**config.mk**
```make
export PLATFORM = asap7
export DESIGN_NAME = register_file
export DESIGN_NICKNAME = d
export VERILOG_FILES = /design/src/rtl/register_file.sv
export SDC_FILE = /design/constraint.sdc
export NUM_CORES = 1
export LEC_CHECK = 0
export BUFFER_PORTS_ARGS = -buffer_cell BUFx2_ASAP7_75t_R
export CAP_MARGIN = 25
export CORE_UTILIZATION = 60
export CORNER = BC
export DETAILED_ROUTE_END_ITERATION = 7
export GPL_TIMING_DRIVEN = 0
export PLACE_DENSITY = 0.83
export SLEW_MARGIN = 15
export SYNTH_ARGS = -nofsm -noshare
export SYNTH_HDL_FRONTEND = slang
export SYNTH_SLANG_ARGS = --single-unit
```
**constraint.sdc**
```tcl
# times in ps, capacitances in fF
create_clock -name CLK -period 350 [get_ports CLK]
set_input_delay 70 -clock CLK [delete_from_list [all_inputs] [get_ports CLK]]
set_output_delay 70 -clock CLK [all_outputs]
set_load 10 [all_outputs]
```
**src/rtl/register_file.sv**
```systemverilog
// Multi-entry datapath register file: one op-applying write port, two async read ports,
// registered N/Z/C flags with VALID/ERR strobes for the status-register logic.
module register_file #(
  parameter int              WIDTH     = 8,
  parameter int              NREGS     = 4,
  parameter int              ADDR_W    = 2,
  parameter logic [WIDTH-1:0] RESET_VAL = '0,
  parameter int              SP_INDEX  = 3,
  parameter logic [WIDTH-1:0] SP_RESET  = '1
) (
  input  logic              CLK,
  input  logic              RST,
  input  logic              CE,
  input  logic [2:0]        OP,
  input  logic [ADDR_W-1:0] WADDR,
  input  logic [WIDTH-1:0]  IN,
  input  logic              CIN,
  input  logic [ADDR_W-1:0] RADDR_A,
  input  logic [ADDR_W-1:0] RADDR_B,
  output logic [WIDTH-1:0]  OUT_A,
  output logic [WIDTH-1:0]  OUT_B,
  output logic              N_FLAG,
  output logic              Z_FLAG,
  output logic              C_FLAG,
  output logic              VALID,
  output logic              ERR
);

  localparam logic [2:0] OP_NOP  = 3'b000;
  localparam logic [2:0] OP_LOAD = 3'b001;
  localparam logic [2:0] OP_INC  = 3'b010;
  localparam logic [2:0] OP_DEC  = 3'b011;
  localparam logic [2:0] OP_ASL  = 3'b100;
  localparam logic [2:0] OP_LSR  = 3'b101;
  localparam logic [2:0] OP_ROL  = 3'b110;
  localparam logic [2:0] OP_ROR  = 3'b111;

  logic [WIDTH-1:0] regs_q [NREGS];
  logic             n_q, z_q, c_q, valid_q, err_q;

  logic [WIDTH-1:0] cur, res_d;
  logic             hit, c_d, c_upd, exec_d, err_d;

  // Address decode by loop so out-of-range addresses never index storage.
  always_comb begin
    OUT_A = '0;
    OUT_B = '0;
    cur   = '0;
    hit   = 1'b0;
    for (int i = 0; i < NREGS; i++) begin
      if (RADDR_A == ADDR_W'(i)) OUT_A = regs_q[i];
      if (RADDR_B == ADDR_W'(i)) OUT_B = regs_q[i];
      if (WADDR == ADDR_W'(i)) begin
        cur = regs_q[i];
        hit = 1'b1;
      end
    end
  end

  always_comb begin
    res_d = cur;
    c_d   = c_q;
    c_upd = 1'b0;
    unique case (OP)
      OP_NOP:  res_d = cur;
      OP_LOAD: res_d = IN;
      OP_INC:  res_d = cur + WIDTH'(1);
      OP_DEC:  res_d = cur - WIDTH'(1);
      OP_ASL:  begin res_d = {cur[WIDTH-2:0], 1'b0}; c_d = cur[WIDTH-1]; c_upd = 1'b1; end
      OP_LSR:  begin res_d = {1'b0, cur[WIDTH-1:1]}; c_d = cur[0];       c_upd = 1'b1; end
      OP_ROL:  begin res_d = {cur[WIDTH-2:0], CIN};  c_d = cur[WIDTH-1]; c_upd = 1'b1; end
      OP_ROR:  begin res_d = {CIN, cur[WIDTH-1:1]};  c_d = cur[0];       c_upd = 1'b1; end
      default: res_d = cur;
    endcase
  end

  assign exec_d = CE && (OP != OP_NOP) && hit;
  assign err_d  = CE && (OP != OP_NOP) && !hit;

  always_ff @(posedge CLK) begin
    if (RST) begin
      for (int i = 0; i < NREGS; i++)
        regs_q[i] <= (i == SP_INDEX) ? SP_RESET : RESET_VAL;
      n_q     <= 1'b0;
      z_q     <= 1'b0;
      c_q     <= 1'b0;
      valid_q <= 1'b0;
      err_q   <= 1'b0;
    end else begin
      valid_q <= exec_d;
      err_q   <= err_d;
      if (exec_d) begin
        for (int i = 0; i < NREGS; i++)
          if (WADDR == ADDR_W'(i)) regs_q[i] <= res_d;
        n_q <= res_d[WIDTH-1];
        z_q <= (res_d == '0);
        if (c_upd) c_q <= c_d;
      end
    end
  end

  assign N_FLAG = n_q;
  assign Z_FLAG = z_q;
  assign C_FLAG = c_q;
  assign VALID  = valid_q;
  assign ERR    = err_q;

endmodule

```
---- Word level (Yosys, flattened, before mapping) ----
Memories as Yosys holds them, arrays and structs flattened.
Index checks and enable logic that the tools add are counted.
W data, S select, Z words.
cells by class
  bitwise logic cells ..................... 4
  reduce and logical (&&, ||, !) cells .... 15
  add/sub/neg operators ................... 2
  multiplexer cells ....................... 40
  eq/ne operators ......................... 16
operators by type and width
  cell                   count
  $mux W8                16
  $pmux W8 S8            1
  $mux W1                22
  $eq A2 B2 Y1 const B   6
  $eq A3 B3 Y1 const B   4
  $add A8 B1 Y8 const B  1
  $logic_not A8 Y1       1
  $sub A8 B1 Y8 const B  1
  $eq A2 B1 Y1 const B   3
  $eq A3 B2 Y1 const B   2
  $logic_not A2 Y1       3
  $or A1 B1 Y1           4
  $reduce_or A2 Y1       2
  $reduce_or A4 Y1       1
  $eq A3 B1 Y1 const B   1
  $logic_and A1 B1 Y1    3
  $logic_not A3 Y1       1
  $reduce_and A3 Y1      1
  $reduce_bool A3 Y1     1
  $pmux W1 S2            1
  $reduce_bool A2 Y1     1
  $logic_not A1 Y1       1
storage, ports and cells
  input port bits ......................... 21
  output and inout port bits .............. 21
  flip-flop bits (word level) ............. 5
  RAM bits ................................ 32
  word-level logic and storage cells ...... 83
  memories ................................ 1
memory list
  name    depth  width  rd ports  clocked after Yosys merged registers in  write ports  line  RTL
  regs_q  4      8      4         0                                        4            38    logic [WIDTH-1:0] regs_q [NREGS];

---- Longest topological paths before layout ----
Gate-level depths: netlist (run 1).
  depth after elaboration ................. 10
  mapped depth ............................ 13
  gate-level depth less buffers ........... 12

---- Worst setup path after synthesis (run 1) ----
OpenSTA, ideal clock, no wires.
  path kind ............................... input to register
  start point ............................. input port WADDR[0]
  end point ............................... register z_q, in the netlist Z_FLAG
  cell stages on the path ................. 13
  setup time .............................. 15.2 ps
  slack ................................... 12.2 ps
  required time ........................... 334.8 ps
  arrival ................................. 322.7 ps
  path buffers ............................ 1
  path through ............................ BUFx6f AND2x2 AO211x2 AND2x2 INVx1 FAx1 XNOR2x2 NAND3x1 AO21x1 AOI22x1 OR5x1 NOR3x1 AO31x2
on the way
  cells in the longest elaborated chain, start to end .. 8
  elaborated cells on any way between the ends .. 17
  those cells by class .................... 2 x add/sub; 3 x eq/ne; 9 x mux; 3 x reduce/logical
RTL lines
  item                                            line    RTL
  start, declared                                 15      input logic [ADDR_W-1:0] WADDR,
  $logic_not A2 Y1                                53      if (WADDR == ADDR_W'(i)) begin
  $mux W8 (4 in a row)                            53
  $sub A8 B1 Y8 or $add A8 B1 Y8 (tied branches)  68, 67
  $pmux W8 S8                                     64      unique case (OP)
  $logic_not A8 Y1                                96      z_q <= (res_d == '0);
  end signal, assigned                            96
  end, declared                                   39      logic n_q, z_q, c_q, valid_q, err_q;
Parallel ways exist; a longest one is shown, timed or not.
A chain may end at the register's enable or synchronous reset.

---- Worst setup path after layout (run 1) ----
Ends and elaborated chain as after synthesis.

==> key figures, run 1 <==
Critical path
  • Critical path arrival: between 300 and 400 ps
  • Critical path's top delay family: simple AND/OR/NAND/NOR gates
  • Origin of the critical flop-to-flop path: regs_q[1][0]$_SDFFCE_PN0P_
  • Crit Path Max Fanout: 10
  • CP dominant cell by count: AND2x2
  • R2r setup slk: 22 ps
  • Worst setup SP type: input pin
  • WP depth: 14
  • CP Data Required Time: 382 ps
  • CP Capture Type: flip-flop
  • Critical Path Start: WADDR[0]
  • Max incr delay on CP: 45 ps
  • R2r worst-path depth: 12
  • WS Path Type: in -> reg
  • CP max-delay cell: FAx1
  • CP cell instances: BUFx2 > BUFx6f > AND2x2 > AO211x2 > AND2x2 > INVx1 > FAx1 > XNOR2x2 > NAND3x1 > AO21x1 > AOI22x1 > OR5x1 > NOR3x1 > AO31x2
  • Critical Path End: Z_FLAG$_SDFFE_PP0P_
  • WP buf/inv: 3
  • Reg2Reg Capture Point: Z_FLAG$_SDFFE_PP0P_

Floorplan
  • Die H: about 11 um
  • Row count: 33
  • DIE WIDTH: 11.18 um
  • I/O pin cnt: 42
  • Initial core utilization: 62.17%
  • CORE AREA: 81.31 um^2
  • Die area: approximately 120 um^2

Synthesis
  • Post-Syn Nets: 441
  • Sequential share of the synthesized area: between 20% and 30%
  • Post-Synthesis Cells: 419
  • Ys Warns: 1
  • Synth Register Bits: 36
  • Ys flop type: DFFHQNx1
  • Compound-gate portion of the synthesized area: 42.28%
  • Largest family of logic cells by synthesized area: compound AO/OA/AOI/OAI gates
  • Syn Std Cell Area: 50.55 um^2
  • Syn Area/Cell: around 0.12 um^2
  • Adder-Cell Fraction of Synth Area: less than 1%
  • Yosys cell types: 42
  • Simple-gate share of the synthesized area: 25.93%
  • Async S/R FF share, synth: 0%
  • XOR/XNOR Fraction of Synth Area: 0.9518%

Power
  • Comb power frac: around 41%
  • Peak supply drop: 2514 uV
  • Leak: 0.03290 uW
  • Sw Share: 37.62%
  • Clock power share: 25.7%
  • Seq pwr share: about a third
  • Pwr Density: 9340 nW/um^2
  • Sw power: between 150 and 200 uW
  • Internal: 326.1 uW

CTS
  • Hold-fix buffers, CTS: 0
  • Post-cts gate resize count: 0
  • CTS root buf: BUFx2
  • Post-CTS Setup Bufs: 0
  • Total CTS buffers: 5
  • Clock sinks: 36
  • Skew-Pair Late Insertion Delay: 40 ps
  • Clock Tree Buf Depth: 2
  • TritonCTS clock tree: built
  • H-tree levels: 2
  • Clock slew seen by the registers of the worst setup and hold paths: 27 ps

STA
  • Fin Hold WS: ~36 ps
  • FMAX: 2917 MHz
  • Fin crit period: ~340 ps
  • Fin. Hold Viols: 0
  • Worst slew pin tran: around 87 ps
  • Final Worst Setup Slack: 7.140 ps
  • RSZ-0062 raised after global routing: no
  • Fin crit share: 97.96%
  • Final Max Slew Viols: 0
  • Slew HR: 72.72%
  • Clk_skew: 3.170 ps
  • Setup violators final: 0

Final layout
  • Layout fillers: about 430
  • Commonest non-fill, non-tap cell in the layout: BUFx2
  • Most frequent cells in the layout: BUFx2 (66), AO21x1 (44), DFFHQNx1 (36), INVx1 (36), NAND2x1 (36)
  • Area growth syn-to-layout: 10.76%
  • Post-Layout Cell Count: ~530
  • Final Util: roughly 69%
  • Ant. Diodes: 0
  • Share of cells above drive strength 1: 36.74%
  • Fin area: 55.99 um^2
  • NumNets Final: 481

Flow run
  • Maxcap violations: 0

GRT
  • Vias in the first global route: between 3,000 and 4,000
  • Pin count of the biggest net entering global routing: 13
  • Gr usage total: about 12%
  • First-pass GRT wire length: 1850 um
  • Gr ovfl total: 0

Place
  • Final RePlAce weighted congestion: 0.5833
  • Buffers added on ports: 33
  • Placed insts: 518
  • Final HPWL DP: 942.9 um
  • DP Worst Slack: -32.99 ps
  • Placed Area: 54.88 um^2

Drt
  • Uppermost layer routed: M5
  • Detailed Routing Iterations Pass 1: 4
  • Average wire per standard cell: 2.222 um
  • WL M3: 592 um
  • Initial drt markers: 117
  • Antenna Violating Nets Remaining: 0
  • WL M2: 394 um
  • Routed via count: 4,262
  • M4 wire len: 152 um
  • Via density: 8.103
  • # DRC: 0
  • WL final: 1169 um

Min path
  • HP Start: regs_q[0][7]$_SDFFCE_PN0P_
  • Hold WC Path Type: reg -> reg

Run status
  • Outcome: completed
==> stage by stage <==
step                TNS [ps]  power, uW
global route               0      533.7
CTS                        0      521.3
finish                     0      522.9
detailed placement    -98.09      392.5
floorplan                  0      361.2
global placement      -86.74      390.5
==> how the worst min path moves through the flow <==
stage / end / cells past startpoint / slack [ps]
after floorplan: regs_q[0][4]$_SDFFCE_PN0P_ / 1 / 34
after global placement: regs_q[0][4]$_SDFFCE_PN0P_ / 1 / 35
after detailed placement: regs_q[0][7]$_SDFFCE_PN0P_ / 1 / 35
after CTS: regs_q[0][7]$_SDFFCE_PN0P_ / 1 / 36
after global routing: regs_q[0][7]$_SDFFCE_PN0P_ / 1 / 37
final: regs_q[0][7]$_SDFFCE_PN0P_ / 1 / 36
==> final cells by class <==
class / instances / area (um^2) / area share, %
timing repair buffer: 33 / 2.406 / 4.297
tie: 1 / 0.04374 / 0.07813
buffer: 37 / 2.916 / 5.208
inverter: 42 / 1.925 / 3.438
sequential: 36 / 10.50 / 18.75
clock inverter: 1 / 0.07290 / 0.1302
multi-input combinational: 303 / 35.17 / 62.81
tap: 66 / 1.925 / 3.438
clock buffer: 7 / 1.035 / 1.849
==> sequential cells by signal (all words and copies together), names as in the netlist <==
signal and count:
Z_FLAG 1, C_FLAG 1, VALID 1, regs_q 32, N_FLAG 1
==> Yosys cell counts (4+ instances only) <==
library cell / number / area (um^2)
AO211x2: 9 / 2.100
AND4x1: 4 / 0.4082
AO31x2: 6 / 1.400
OR3x1: 13 / 1.137
AO21x1: 44 / 3.849
OR2x2: 7 / 0.6124
OR5x1: 5 / 0.5832
AND2x2: 19 / 1.662
AO32x1: 7 / 0.8165
AOI22x1: 10 / 1.458
OAI22x1: 26 / 3.791
AO22x1: 4 / 0.5249
OR4x1: 8 / 0.8165
INVx2: 6 / 0.3499
INVx1: 36 / 1.575
OA211x2: 28 / 3.266
AOI211x1: 11 / 1.925
AND3x1: 12 / 1.050
DFFHQNx1: 36 / 10.50
NOR2x1: 22 / 1.925
BUFx2: 28 / 2.041
AND2x4: 4 / 0.5832
BUFx3: 7 / 0.6124
NAND2x1: 36 / 3.149
NAND3x1: 4 / 0.6415
==> power groups by stage <==
| stage | Sequential (uW) | Combinational, uW | Clock [uW] |
|---|---|---|---|
| after floorplan | 177 | 184 | 0 |
| after global placement | 178 | 212 | 0 |
| after detailed placement | 178 | 214 | 0 |
| after CTS | 172 | 215 | 134 |
| after global routing | 173 | 223 | 138 |
| final | 172 | 216 | 134 |
==> cells by family (layout without fill, tap and decap cells) <==
logic type / Yosys count / after routing
other cells: 1 / 1
xor+xnor: 3 / 3
compound gates: 161 / 161
buf+inv: 79 / 120
flops: 36 / 36
simple gates: 138 / 138
fa+ha+maj: 1 / 1
==> worst reg2reg max path, stage delays in order, from the launching register on <==
cell	delay (ps)
DFFHQNx1	53
AND2x2	21
AO211x2	23
AND2x2	21
INVx1	14
FAx1	45
XNOR2x2	36
NAND3x1	13
AO21x1	19
AOI22x1	12
OR5x1	35
NOR3x1	13
AO31x2	18
==> per-layer routing <==
metal / global-route usage (%) / vias up
M7: 0 / -
M6: 0 / 0
M5: 2.057 / 0
M4: 2.273 / 47
M3: 24.06 / 322
M2: 26.97 / 2280
M1: - / 1613
Note: power is estimated with default switching activity, not from simulation.
==> run 2: changes to the inputs <==
- RECOVER_POWER: default -> 50
==> run 2 against run 1 <==
Design area down 0.21%; setup slack worse by 1.3 ps; final cell count did not move; sequential share of layout area about the same; die area is the same; maximum frequency is 0.39% lower.
==> key figures, run 2 (synthesis gave the netlist of run 1 again) <==
Floorplan
  • Row count: 33 (unchanged)
  • DIE WIDTH: 11.18 um (unchanged)
  • I/O pin cnt: 42 (unchanged)
  • Die area: 124.9 um^2 (unchanged)
  • CORE AREA: 81.31 um^2 (unchanged)
  • Die H: 11.18 um (unchanged)
  • Initial core utilization: 62.17% (unchanged)

Critical path
  • R2r setup slk: 22 ps (about the same)
  • Critical path arrival: 376 ps (about the same)
  • WS Path Type: in -> reg
  • WP buf/inv: 4 (+1)
  • CP Capture Type: flip-flop
  • Origin of the critical flop-to-flop path: regs_q[1][0]$_SDFFCE_PN0P_
  • R2r worst-path depth: 12 (unchanged)
  • CP max-delay cell: FAx1
  • Critical Path Start: WADDR[0]
  • WP depth: 14 (unchanged)
  • Reg2Reg Capture Point: Z_FLAG$_SDFFE_PP0P_
  • CP dominant cell by count: INVx1
  • Crit Path Max Fanout: 10 (unchanged)
  • CP Data Required Time: 382 ps (about the same)
  • Critical path's top delay family: simple AND/OR/NAND/NOR gates
  • Critical Path End: Z_FLAG$_SDFFE_PP0P_
  • Max incr delay on CP: 44 ps (about the same)
  • Worst setup SP type: input pin
  • CP cell instances: BUFx2 > INVx1 > BUFx3 > AO211x2 > AND2x2 > INVx1 > FAx1 > XNOR2x2 > NAND3x1 > AO21x1 > AOI22x1 > OR5x1 > NOR3x1 > AO31x2

GRT
  • Gr ovfl total: 0 (unchanged)
  • Pin count of the biggest net entering global routing: 13 (unchanged)
  • Gr usage total: 11.50% (unchanged)
  • Vias in the first global route: 3,928 (unchanged)
  • First-pass GRT wire length: 1850 um (unchanged)

Power
  • Leak: 0.03270 uW (-0.59%)
  • Peak supply drop: 2505 uV (-0.38%)
  • Pwr Density: 9339 nW/um^2 (about the same)

STA
  • Fin crit period: 344.2 ps (+1.335 ps)
  • Slew HR: 73.87% (+1.2 points)
  • RSZ-0062 raised after global routing: no
  • Final Max Slew Viols: 0 (unchanged)
  • FMAX: 2905 MHz (-0.39%)
  • Fin crit share: 98.34% (+0.38 points)
  • Clk_skew: 3.302 ps (+0.1315 ps)
  • Total negative slack: 0 ps (unchanged)
  • Setup violators final: 0 (unchanged)
  • Fin. Hold Viols: 0 (unchanged)
  • Worst slew pin tran: 83.62 ps (-3.689 ps)
  • Fin Hold WS: 36.51 ps (+0.01820 ps)

CTS
  • Post-cts gate resize count: 0 (unchanged)
  • Clock Tree Buf Depth: 2 (unchanged)
  • Clock sinks: 36 (unchanged)
  • Clock slew seen by the registers of the worst setup and hold paths: 27 ps (about the same)
  • H-tree levels: 2 (unchanged)
  • Total CTS buffers: 5 (unchanged)
  • Hold-fix buffers, CTS: 0 (unchanged)
  • Post-CTS Setup Bufs: 0 (unchanged)
  • TritonCTS clock tree: built
  • Skew-Pair Late Insertion Delay: 40 ps (about the same)
  • CTS root buf: BUFx2

Place
  • Final RePlAce weighted congestion: 0.5833 (unchanged)
  • Final HPWL DP: 942.9 um (unchanged)
  • Buffers added on ports: 33 (unchanged)

Drt
  • # DRC: 0 (unchanged)
  • Antenna Violating Nets Remaining: 0 (unchanged)
  • Detailed Routing Iterations Pass 1: 4 (unchanged)
  • Via density: 8.163 (+0.75%)
  • WL final: 1174 um (+0.43%)
  • Initial drt markers: 116 (-0.85%)
  • Routed via count: 4,294 (+0.75%)
  • Average wire per standard cell: 2.232 um (+0.43%)

Final layout
  • Ant. Diodes: 0 (unchanged)
  • NumNets Final: 481 (unchanged)
  • Most frequent cells in the layout: BUFx2 (67), AO21x1 (44), INVx1 (38), DFFHQNx1 (36), NAND2x1 (36)
  • Footprint of the multi-input gates: 35.09 um^2 (-0.21%)
  • Layout fillers: 433 (+0.46%)
  • Largest Register: regs_q
  • Max reg flops: 32 (unchanged)
  • Area growth syn-to-layout: 10.53%
  • Share of cells above drive strength 1: 36.09% (-0.65 points)
  • Commonest non-fill, non-tap cell in the layout: BUFx2
  • Sequential cell area: 10.50 um^2 (unchanged)

Run status
  • Outcome: completed

Min path
  • Hold WC Path Type: reg -> reg

Flow run
  • Maxcap violations: 0 (unchanged)
run 2: power breakdown:
group / total (uW) / internal [uW] / switching [uW]
registers: 172 / 164 / 7.89
logic: 216 / 83.1 / 132
clock network: 134 / 78.1 / 56.0
total: 522 / 325 / 196
run 2: metrics by stage:
stage	util (%)	cells	setup WS, ps	total power, uW	cell area (um^2)
finish	68.71	526	5.805	521.8	55.87
global route	68.71	526	3.485	532.7	55.87
CTS	68.85	526	11.83	521.3	55.99
detailed placement	67.49	518	-32.99	392.5	54.88
global placement	67.49	518	-30.77	390.5	54.88
floorplan	-	419	12.16	361.2	50.55
run 2: routing by layer:
metal	GRT usage, %	wire, um
M2	26.97	392
M3	24.06	597
M4	2.273	154
M5	2.057	29
M6	0	0
M7	0	0
run 2: layout make-up:
| type | instances | area share [%] |
|---|---|---|
| Buffer | 37 | 5.193 |
| Clock buffer | 7 | 1.853 |
| Clock inverter | 1 | 0.1305 |
| Inverter | 42 | 3.392 |
| Multi-Input combinational cell | 303 | 62.81 |
| Sequential cell | 36 | 18.79 |
| Tap cell | 66 | 3.445 |
| Tie cell | 1 | 0.07829 |
| Timing Repair Buffer | 33 | 4.306 |
run 2: worst min path at each step:
stage	start	endpoint	slack, ps	depth (start not counted)
6_report	regs_q[0][4]$_SDFFCE_PN0P_	regs_q[0][4]$_SDFFCE_PN0P_	37	1
5_1_grt	regs_q[0][7]$_SDFFCE_PN0P_	regs_q[0][7]$_SDFFCE_PN0P_	37	1
4_1_cts	regs_q[0][7]$_SDFFCE_PN0P_	regs_q[0][7]$_SDFFCE_PN0P_	36	1
3_5_place_dp	regs_q[0][7]$_SDFFCE_PN0P_	regs_q[0][7]$_SDFFCE_PN0P_	35	1
3_3_place_gp	regs_q[0][4]$_SDFFCE_PN0P_	regs_q[0][4]$_SDFFCE_PN0P_	35	1
2_1_floorplan	regs_q[0][4]$_SDFFCE_PN0P_	regs_q[0][4]$_SDFFCE_PN0P_	34	1
